===== src/rtl/timing_gen.sv =====
// timing_gen: beat/phase timing generator for the hardwired controller.
// Produces one-hot beat levels W1..W3 and phase levels T1..T3, and reacts to
// the controller's short/long/stop requests at each beat boundary.
// Optional single-cycle stepping is compiled in with `define TIMING_STEP_EN
// (adds the `step` input).
module timing_gen #(
  parameter int PH_LEN = 1
) (
  input  logic clk,
  input  logic rst,
  input  logic qd,
  input  logic short,
  input  logic long,
  input  logic stop,
`ifdef TIMING_STEP_EN
  input  logic step,
`endif
  output logic w1,
  output logic w2,
  output logic w3,
  output logic t1,
  output logic t2,
  output logic t3,
  output logic running,
  output logic cyc_end
);

  localparam int CW = (PH_LEN > 1) ? $clog2(PH_LEN) : 1;
  localparam logic [CW-1:0] CNT_LAST = CW'(PH_LEN - 1);

  typedef enum logic [1:0] {S_IDLE = 2'd0, S_RUN = 2'd1, S_HALT = 2'd2} state_t;
  typedef enum logic [1:0] {B_W1 = 2'd0, B_W2 = 2'd1, B_W3 = 2'd2} beat_t;
  typedef enum logic [1:0] {P_T1 = 2'd0, P_T2 = 2'd1, P_T3 = 2'd2} phase_t;

  state_t          state, state_nx;
  beat_t           beat, beat_nx, follow_s;
  phase_t          phase, phase_nx;
  logic [CW-1:0]   cnt, cnt_nx;
  logic            step_s;
  logic            cyc_end_nx;

`ifdef TIMING_STEP_EN
  assign step_s = step;
`else
  assign step_s = 1'b0;
`endif

  // Beat that follows b at a beat boundary; short only counts in W1, long only in W2.
  function automatic beat_t follow_beat(input beat_t b, input logic sh, input logic lg);
    case (b)
      B_W1:    follow_beat = sh ? B_W1 : B_W2;
      B_W2:    follow_beat = lg ? B_W3 : B_W1;
      default: follow_beat = B_W1;
    endcase
  endfunction

  // One-hot {w1,w2,w3} for a beat.
  function automatic logic [2:0] beat_onehot(input beat_t b);
    case (b)
      B_W1:    beat_onehot = 3'b100;
      B_W2:    beat_onehot = 3'b010;
      B_W3:    beat_onehot = 3'b001;
      default: beat_onehot = 3'b000;
    endcase
  endfunction

  // One-hot {t1,t2,t3} for a phase.
  function automatic logic [2:0] phase_onehot(input phase_t p);
    case (p)
      P_T1:    phase_onehot = 3'b100;
      P_T2:    phase_onehot = 3'b010;
      P_T3:    phase_onehot = 3'b001;
      default: phase_onehot = 3'b000;
    endcase
  endfunction

  assign follow_s = follow_beat(beat, short, long);

  // Next-state logic: phase sub-counter, phase rotation and beat-boundary decisions.
  always_comb begin
    state_nx = state;
    beat_nx  = beat;
    phase_nx = phase;
    cnt_nx   = cnt;
    case (state)
      S_IDLE: begin
        if (qd) begin
          state_nx = S_RUN;
          beat_nx  = B_W1;
          phase_nx = P_T1;
          cnt_nx   = '0;
        end else begin
          beat_nx  = B_W1;
        end
      end
      S_RUN: begin
        if (cnt != CNT_LAST) begin
          cnt_nx = cnt + CW'(1);
        end else begin
          cnt_nx = '0;
          case (phase)
            P_T1: phase_nx = P_T2;
            P_T2: phase_nx = P_T3;
            default: begin
              // Beat boundary: advance the beat even when halting so HALT shows the pending beat.
              phase_nx = P_T1;
              beat_nx  = follow_s;
              if (stop || (step_s && (follow_s == B_W1))) begin
                state_nx = S_HALT;
              end else begin
                state_nx = S_RUN;
              end
            end
          endcase
        end
      end
      S_HALT: begin
        if (qd) begin
          state_nx = S_RUN;
          phase_nx = P_T1;
          cnt_nx   = '0;
        end else begin
          state_nx = S_HALT;
        end
      end
      default: begin
        state_nx = S_IDLE;
        beat_nx  = B_W1;
        phase_nx = P_T1;
        cnt_nx   = '0;
      end
    endcase
  end

  // cyc_end is registered, so it is raised on entry to the boundary clock whose
  // successor beat is W1; short/long are expected to hold steady through a beat.
  always_comb begin
    if ((state_nx == S_RUN) && (phase_nx == P_T3) && (cnt_nx == CNT_LAST)) begin
      cyc_end_nx = (follow_beat(beat_nx, short, long) == B_W1);
    end else begin
      cyc_end_nx = 1'b0;
    end
  end

  // State registers and registered outputs derived from the next state.
  always_ff @(posedge clk) begin
    if (rst) begin
      state        <= S_IDLE;
      beat         <= B_W1;
      phase        <= P_T1;
      cnt          <= '0;
      {w1, w2, w3} <= 3'b000;
      {t1, t2, t3} <= 3'b000;
      running      <= 1'b0;
      cyc_end      <= 1'b0;
    end else begin
      state        <= state_nx;
      beat         <= beat_nx;
      phase        <= phase_nx;
      cnt          <= cnt_nx;
      {w1, w2, w3} <= (state_nx != S_IDLE) ? beat_onehot(beat_nx) : 3'b000;
      {t1, t2, t3} <= (state_nx == S_RUN) ? phase_onehot(phase_nx) : 3'b000;
      running      <= (state_nx == S_RUN);
      cyc_end      <= cyc_end_nx;
    end
  end

endmodule


===== config.mk =====
export PLATFORM = asap7
export DESIGN_NAME = timing_gen
export DESIGN_NICKNAME = d
export VERILOG_FILES = /design/src/rtl/timing_gen.sv
export SDC_FILE = /design/constraint.sdc
export NUM_CORES = 1
export LEC_CHECK = 0
export ABC_AREA = 1
export BUFFER_PORTS_ARGS = -buffer_cell BUFx2_ASAP7_75t_R
export CAP_MARGIN = 20
export CORE_MARGIN = 0.75
export CORE_UTILIZATION = 30
export CORNER = BC
export CTS_CLUSTER_SIZE = 16
export DETAILED_ROUTE_END_ITERATION = 8
export GPL_TIMING_DRIVEN = 0
export HOLD_SLACK_MARGIN = 10.0
export SLEW_MARGIN = 30
export SYNTH_ARGS = -nofsm -noshare
export SYNTH_HDL_FRONTEND = slang
export SYNTH_SLANG_ARGS = --single-unit
export TNS_END_PERCENT = 100

===== constraint.sdc =====
# times in ps, capacitances in fF
create_clock -name clk -period 200 [get_ports clk]
set_clock_uncertainty 10 [all_clocks]
set_input_delay 40 -clock clk [delete_from_list [all_inputs] [get_ports clk]]
set_output_delay 40 -clock clk [all_outputs]
set_load 0.5 [all_outputs]

==> run_results.csv, run 1 <==
group,metric,value,unit
die,die_area,56.63,sq um
timing,rsz0062_at_grt,"no",
worst_hold_path,min_from,"short",
die,fp.dieW,7.525,um
finish,utilization,38.00,%
power,leakage,7.873,nW
cts,cts.sinks,14,
worst_setup_path,critPathLaunchType,"flip-flop",
timing,timing.fmax,5.429,GHz
cts,clk_pin_slew,19,ps
die,num_io_pins,14,
worst_setup_path,reg2reg_to,"cyc_end",
cts,cts_tree,"built",
worst_setup_path,endpoint_kind,"flip-flop",
detailed_routing,vias,655,
worst_hold_path,hold_depth,3,
flow_run,maxCapViolCount,0,
cts,numCtsBuffers,3,
placement,portBuffers,13,
detailed_routing,wl_per_cell,0.9799,um
detailed_routing,drc_errors,0,
die,core,35.60,sq um
die,initial_utilization,30.59,%
finish,reg_top3,"beat x2, phase x2, state x2",
timing,fin_crit,184.2,ps
cts,h-tree-depth,1,
detailed_routing,post_drt_via_cell_ratio,4.396,
finish,drive_gt1_share,38.10,%
detailed_routing,route.m3.wl,70,um
cts,clk_latency,31,ps
logic_synthesis,netlist_instances,87,
logic_synthesis,avgSynthCellArea,0.1252,sq um
placement,gp_congestion,0.4841,
logic_synthesis,synth_area,10.89,sq um
timing,setup_ws,15.80,ps
detailed_routing,dr.pass1.iters,1,
die,die_y,7.525,um
worst_setup_path,r2r_cells,7,
worst_setup_path,cp_max_fo,4,
finish,mostFrequentLayoutCell,"INVx1",
global_route,grt_pass1_vias,672,
timing,relSlewSlack,81.07,%
placement,post-place-ws,12.73,ps
logic_synthesis,ys_warn_count,1,
timing,worst_pin_slew,60.58,ps
logic_synthesis,seq_area_frac_synth,37.48,%
placement,post-dp-hpwl,130.2,um
worst_hold_path,hold_path_class,"input port to flip-flop",
cts,cts_setup_buffers,0,
detailed_routing,route.m4.wl,5,um
detailed_routing,drtIter0Drc,0,
timing,tns,0,ps
power,vdd_drop_max,3.246,mV
finish,fin_nets,112,
global_route,grt_pass1_wl,261,um
finish,syn_to_final_growth,24.23,%
timing,finalCritPeriodShare,92.10,%
worst_setup_path,crit_required,214,ps
detailed_routing,wirelength_m2,61,um
timing,report.final.slew_viol_count,0,
logic_synthesis,syn_nets,93,
worst_hold_path,holdPathEnd,"cyc_end",
worst_setup_path,r2r_slack,16,ps
cts,clock-root-buffer,"BUFx2",
global_route,track_usage,3.719,%
die,rows,22,
timing,finalSetupViolations,0,
detailed_routing,finalWirelength,146,um
finish,final_cell_mix,"INVx1, BUFx2, DFFHQNx1, NOR2x1",
worst_setup_path,worstPathArrival,198,ps
worst_setup_path,crit-reg2reg-launch,"state[0]",
logic_synthesis,ys_types,16,
global_route,grt_max_degree,9,
cts,cts_resized,0,
detailed_routing,top_layer_used,"M5",
logic_synthesis,synth_seq_cells,14,
global_route,globalRouteOverflowTotal,0,
detailed_routing,detail-route-antenna-nets,0,
worst_setup_path,crit_type,"flip-flop to flip-flop",
power,p_per_area,16580,nW/um^2
run_status,status,"finished, final reports clean",
finish,diodes,0,
cts,cts_buffer_depth,2,
timing,hold_violations,0,
-- kinds of logic (layout without fill, tap and decap cells) --
family | Yosys count | in the layout | share of synthesized area (%)
AOI/OAI and AO/OA | 11 | 11 | 11.78
xor gates and xnor gates | 1 | 1 | 1.473
buffers and inverters | 23 | 41 | 10.44
DFF | 14 | 14 | 37.48
and+or+nand+nor | 38 | 38 | 38.82
-- how the worst max path moves through the flow --
stage               to  slack, ps      from
6_report       cyc_end         16  state[0]
5_1_grt             w2          9  state[0]
4_1_cts        cyc_end         15  state[0]
3_5_place_dp   cyc_end         13  state[0]
3_3_place_gp   cyc_end         13  state[0]
2_1_floorplan  cyc_end         20  state[0]
-- where the power goes --
part           total (W)  switching, W  leakage [nW]  internal [W]
Sequential      0.000115    0.00000437          2.28      0.000111
Clock          0.0000667     0.0000345         0.217     0.0000322
Combinational  0.0000423     0.0000246          5.37     0.0000177
-- stage by stage --
step | instance area (sq um) | instances | power [W] | hold slack [ps]
global route | 13.53 | 149 | 0.0002331 | 13.11
floorplan | 10.89 | 87 | 0.0001520 | 26.40
detailed placement | 13.12 | 144 | 0.0001616 | 42.83
CTS | 13.53 | 149 | 0.0002270 | 14.88
finish | 13.53 | 149 | 0.0002243 | 15.86
global placement | 13.12 | 144 | 0.0001614 | 42.58
-- worst max-delay path, stage by stage (launching register included) --
cell and delay [ps]:
DFFHQNx1 61, NAND2x1 32, NOR2x1 14, AOI21x1 20
NAND2x2 10, NOR2x2 9, OAI21x1 12, NOR2x2 7
-- Yosys cell counts --
master	count	area [sq um]
AND2x2	3	0.2624
AND2x4	1	0.1458
AND3x1	3	0.2624
AO32x1	1	0.1166
AOI21x1	5	0.5832
DFFHQNx1	14	4.082
INVx1	18	0.7873
INVx2	4	0.2333
INVx6	1	0.1166
NAND2x1	7	0.6124
NAND2x2	5	0.7290
NAND3x1	2	0.3208
NOR2x1	10	0.8748
NOR2x2	7	1.021
OAI21x1	5	0.5832
XNOR2x2	1	0.1604
-- per-layer routing --
layer / global-route usage (%) / vias up
M2: 7.105 / 332
M4: 1.461 / 13
M7: 0 / -
M5: 2.318 / 0
M1: - / 291
M6: 0 / 0
M3: 7.378 / 19
-- layout make-up --
class	instances	area [sq um]
timing repair buffer	14	1.021
tap	44	1.283
inverter	23	1.137
clock buffer	4	0.3353
fill	192	22.07
sequential	14	4.082
multi-input combinational	50	5.672
-- timing repair --
item | in CTS | in global routing
hold buffers | 1 | 0
endpoints found under the setup margin | 0 | 0
hold endpoints to repair | 2 | 0
Note: power is estimated with default switching activity, not from simulation.
==> run 2: changes to the inputs <==
- clock period: 200 -> 190 ps (I/O delays scaled with it)
==> run_results.csv, run 2 (synthesis gave the netlist of run 1 again) <==
group,metric,value,unit
run_status,status,"finished, final reports clean",
die,die_y,7.525,um
worst_hold_path,hold_path_class,"input port to flip-flop",
placement,gp_congestion,0.4841,
timing,worst_pin_slew,45.23,ps
detailed_routing,dr.pass1.iters,1,
worst_setup_path,reg2reg_to,"cyc_end",
detailed_routing,wl_per_cell,0.9799,um
timing,report.final.slew_viol_count,0,
worst_setup_path,cp_max_fo,4,
placement,post_dp_cell_area,13.12,sq um
power,switching_share,28.29,%
worst_setup_path,crit_family,"simple AND/OR/NAND/NOR gates",
worst_setup_path,cpMaxStageDelayCell,"DFFHQNx1",
timing,finalCritPeriodShare,95.54,%
timing,hold_violations,0,
power,p_comb_share,18.8,%
worst_setup_path,crit_type,"flip-flop to flip-flop",
cts,cts.sinks,14,
die,fp.dieW,7.525,um
worst_setup_path,r2r_slack,8,ps
worst_setup_path,crit_required,204,ps
worst_hold_path,min_from,"short",
die,initial_utilization,30.59,%
detailed_routing,drc_errors,0,
global_route,grt_pass1_vias,672,
worst_setup_path,r2r_cells,8,
worst_setup_path,crit_top_cell,"NOR2x2",
detailed_routing,vias,655,
power,p_int,0.0001693,W
placement,post-dp-hpwl,130.2,um
power,power_switching,0.00006683,W
finish,fillCellCount,191,
worst_hold_path,holdPathEnd,"cyc_end",
finish,fin_nets,112,
placement,portBuffers,13,
finish,reg_top3,"beat x2, phase x2, state x2",
cts,clk_latency,31,ps
die,die_area,56.63,sq um
worst_setup_path,critPathLaunchType,"flip-flop",
power,p_per_area,17440,nW/um^2
timing,fin_crit,181.5,ps
global_route,globalRouteOverflowTotal,0,
power,vdd_drop_max,3.418,mV
timing,relSlewSlack,85.87,%
finish,syn_to_final_growth,24.37,%
worst_setup_path,worstPathArrival,195,ps
timing,tns,0,ps
die,core,35.60,sq um
timing,fin_hold_ws,13.86,ps
worst_hold_path,hold_depth,3,
die,num_io_pins,14,
timing,finalSetupViolations,0,
power,leakage,7.909,nW
worst_setup_path,crit_chain,"INVx1, NOR2x2, NAND2x1, NOR2x1, NOR2x2, NAND2x1, OAI21x1, NOR2x2",
finish,mostFrequentLayoutCell,"INVx1",
timing,rsz0062_at_grt,"no",
power,finalPower,0.0002362,W
finish,drive_gt1_share,39.05,%
worst_setup_path,endpoint_kind,"flip-flop",
finish,fin_area,13.54,sq um
cts,clock-root-buffer,"BUFx2",
cts,h-tree-depth,1,
cts,clk_pin_slew,19,ps
cts,cts_buffer_depth,2,
worst_setup_path,cpPeakStageDelay,54,ps
worst_setup_path,path_buf_inv,1,
global_route,grt_pass1_wl,261,um
detailed_routing,drtIter0Drc,0,
cts,numCtsBuffers,3,
detailed_routing,post_drt_via_cell_ratio,4.396,
die,rows,22,
timing,timing.fmax,5.509,GHz
power,p_clk_share,29.7,%
global_route,grt_max_degree,9,
finish,diodes,0,
detailed_routing,finalWirelength,146,um
power,power.share.sequential,51.5,%
worst_setup_path,crit-reg2reg-launch,"cnt",
flow_run,maxCapViolCount,0,
detailed_routing,detail-route-antenna-nets,0,
global_route,track_usage,3.719,%
cts,cts_tree,"built",
finish,final_cell_mix,"INVx1, BUFx2, DFFHQNx1, NOR2x1",
## run 2: repair_timing
action	4_1_cts	5_1_grt
hold buffers	1	0
endpoints found under the hold margin	2	0
gates resized for setup	0	1
setup endpoints to repair	0	3
setup buffers	0	0
## run 2: how the worst max path moves through the flow
stage,from,endpoint,cells after the start
after global routing,cnt,cyc_end,8
after CTS,state[0],cyc_end,7
after global placement,state[0],cyc_end,7
after floorplan,state[0],cyc_end,7
after detailed placement,state[0],cyc_end,7
final,cnt,cyc_end,8
## run 2: layout make-up
cell class	instances	area (sq um)	area share, %
Clock buffer	4	0.3353	2.476
Inverter	23	1.137	8.396
Multi-Input combinational cell	50	5.672	41.87
Timing Repair Buffer	14	1.021	7.535
Sequential cell	14	4.097	30.25
Tap cell	44	1.283	9.473
## run 2: tightest hold or removal path, delay by kind of cell
family	cells	cell delay [ps]
simple gates	2	15
buf+inv	1	14
## run 2: metrics by stage
stage	cells	setup slack, ps	utilization [%]
6_report	149	8.478	38.04
3_3_place_gp	144	2.799	36.86
2_1_floorplan	87	10.17	-
4_1_cts	149	4.631	38.00
3_5_place_dp	144	2.726	36.86
5_1_grt	149	3.127	38.04
## run 2: power groups by stage
stage / sequential (W) / clock (W) / combinational, W
floorplan: 0.000125 / 0 / 0.0000347
global placement: 0.000126 / 0 / 0.0000444
finish: 0.000122 / 0.0000702 / 0.0000443
detailed placement: 0.000126 / 0 / 0.0000445
global route: 0.000122 / 0.0000767 / 0.0000470
CTS: 0.000121 / 0.0000724 / 0.0000451
## run 2: routing by layer
layer	GRT usage [%]	wire [um]
M2	7.105	61
M3	7.378	70
M4	1.461	5
M5	2.318	8
M6	0	0
M7	0	0
==> run 3: changes to the inputs <==
- TNS_END_PERCENT: 100 -> not set
- clock period: 190 -> 150 ps (I/O delays scaled with it)
==> run_results.csv, run 3 (synthesis gave the netlist of run 1 again) <==
group,metric,value,unit
run_status,status,"complete, but fails checks",
run_status,violations,"setup timing",
timing,setup_ws,-24.60,ps
flow_run,maxCapViolCount,0,
detailed_routing,dr.pass1.iters,2,
finish,reg_top3,"beat x2, phase x2, state x2",
power,finalPower,0.0003113,W
worst_hold_path,hold_path_class,"input port to flip-flop",
die,initial_utilization,30.59,%
detailed_routing,vias,700,
global_route,grt_max_degree,9,
placement,post-place-ws,-29.24,ps
timing,rsz0062_at_grt,"yes",
timing,fin_crit,174.6,ps
worst_setup_path,cp_max_fo,4,
global_route,grt_pass1_vias,737,
cts,cts_buffer_depth,2,
placement,post-dp-hpwl,132,um
worst_setup_path,crit_required,165,ps
cts,numCtsBuffers,3,
detailed_routing,post_drt_via_cell_ratio,4.430,
timing,report.final.slew_viol_count,0,
timing,finalSetupViolations,10,
finish,drive_gt1_share,48.25,%
timing,hold_violations,0,
finish,fillCellCount,185,
die,die_y,7.525,um
detailed_routing,detail-route-antenna-nets,0,
global_route,busiest_layer,"M2",
finish,fin_nets,121,
cts,h-tree-depth,1,
finish,final_cell_mix,"BUFx2, INVx1, DFFHQNx1, NOR2x1",
timing,finalCritPeriodShare,116.4,%
die,num_io_pins,14,
worst_setup_path,endpoint_kind,"flip-flop",
global_route,grt_pass1_wl,277,um
die,die_area,56.63,sq um
die,rows,22,
placement,gp_congestion,0.4824,
cts,clock-root-buffer,"BUFx2",
finish,fin_area,14.42,sq um
global_route,globalRouteOverflowTotal,0,
cts,clk_pin_slew,20,ps
cts,cts.sinks,14,
placement,portBuffers,13,
finish,mostFrequentLayoutCell,"BUFx2",
worst_setup_path,worstPathArrival,189,ps
detailed_routing,drtIter0Drc,2,
timing,relSlewSlack,87.09,%
die,fp.dieW,7.525,um
cts,cts_tree,"built",
die,core,35.60,sq um
worst_setup_path,critPathLaunchType,"flip-flop",
worst_setup_path,crit_type,"flip-flop to flip-flop",
power,vdd_drop_max,3.210,mV
timing,timing.fmax,5.727,GHz
finish,diodes,0,
power,p_per_area,21590,nW/um^2
global_route,track_usage,3.902,%
detailed_routing,finalWirelength,154,um
detailed_routing,drc_errors,0,
finish,syn_to_final_growth,32.40,%
global_route,grt_util_m3,7.662,%
power,leakage,8.897,nW
placement,post_dp_cell_area,13.25,sq um
timing,worst_pin_slew,41.30,ps
global_route,grt_use_m4,1.315,%
global_route,grt_use_m2,7.860,%
detailed_routing,wl_per_cell,0.9747,um
cts,clk_latency,32,ps
[run 3: cell count changes in the layout (fill, tap and decap cells not counted)]
cell / previous run / this run
BUFx3: 0 / 7
BUFx2: 17 / 19
DFFHQNx1: 13 / 11
DFFHQNx2: 1 / 3
INVx1: 18 / 16
INVx2: 4 / 6
NAND2x1: 7 / 6
NAND2x2: 5 / 6
[run 3: metal layers]
metal | part of all wire (%) | vias to the layer above | wire (um)
M3 | 49 | 20 | 75
M7 | 0 | - | 0
M5 | 5.2 | 0 | 8
M4 | 3.9 | 17 | 6
M1 | - | 309 | -
M2 | 41 | 354 | 63
M6 | 0 | 0 | 0
[run 3: stage by stage]
stage / util (%) / setup TNS (ps) / instances / hold WS, ps
after CTS: 39.97 / -132.2 / 156 / 16.47
after global routing: 40.50 / -209.2 / 158 / 14.25
after global placement: 37.22 / -140.3 / 144 / 32.49
after floorplan: - / -86.99 / 87 / 16.40
final: 40.50 / -155.7 / 158 / 14.76
after detailed placement: 37.22 / -144.7 / 144 / 33.18
[run 3: path summary, 6_finish.rpt]
| path | startpoint | to | slack [ps] | cells past startpoint |
|---|---|---|---|---|
| setup / recovery | state[0] | cyc_end | -25 | 8 |
| setup reg to reg | state[0] | cyc_end | -25 | 8 |
| hold reg to reg | beat[0] | beat[0] | 48 | 2 |
| hold / removal | short | cyc_end | 15 | 4 |
[run 3: worst max-delay path, cell delays in order (launching register included)]
cell      delay [ps]
DFFHQNx2          59
INVx6              9
NOR2x1            13
INVx1             10
AOI21x1           13
NOR2x2            15
NAND2x1           17
OAI21x1           12
NOR2x2             8
[run 3: layout make-up]
class	instances	area, sq um	share of cell area (%)
Multi-Input combinational cell	50	5.730	39.74
Sequential cell	14	4.126	28.61
Timing Repair Buffer	23	1.779	12.34
Tap cell	44	1.283	8.898
Inverter	23	1.166	8.089
Clock buffer	4	0.3353	2.326
[run 3: repair_timing]
action,4_1_cts,5_1_grt
endpoints found under the setup margin,9,10
gates resized for setup,0,1
setup buffers,4,2
hold buffers,4,0
pin swaps,4,5
endpoints found under the hold margin,4,0
[run 3: where the power goes]
group,switching [W],internal [W],total (W)
logic,0.0000351,0.0000304,0.0000655
clock network,0.0000486,0.0000430,0.0000917
registers,0.00000600,0.000148,0.000154
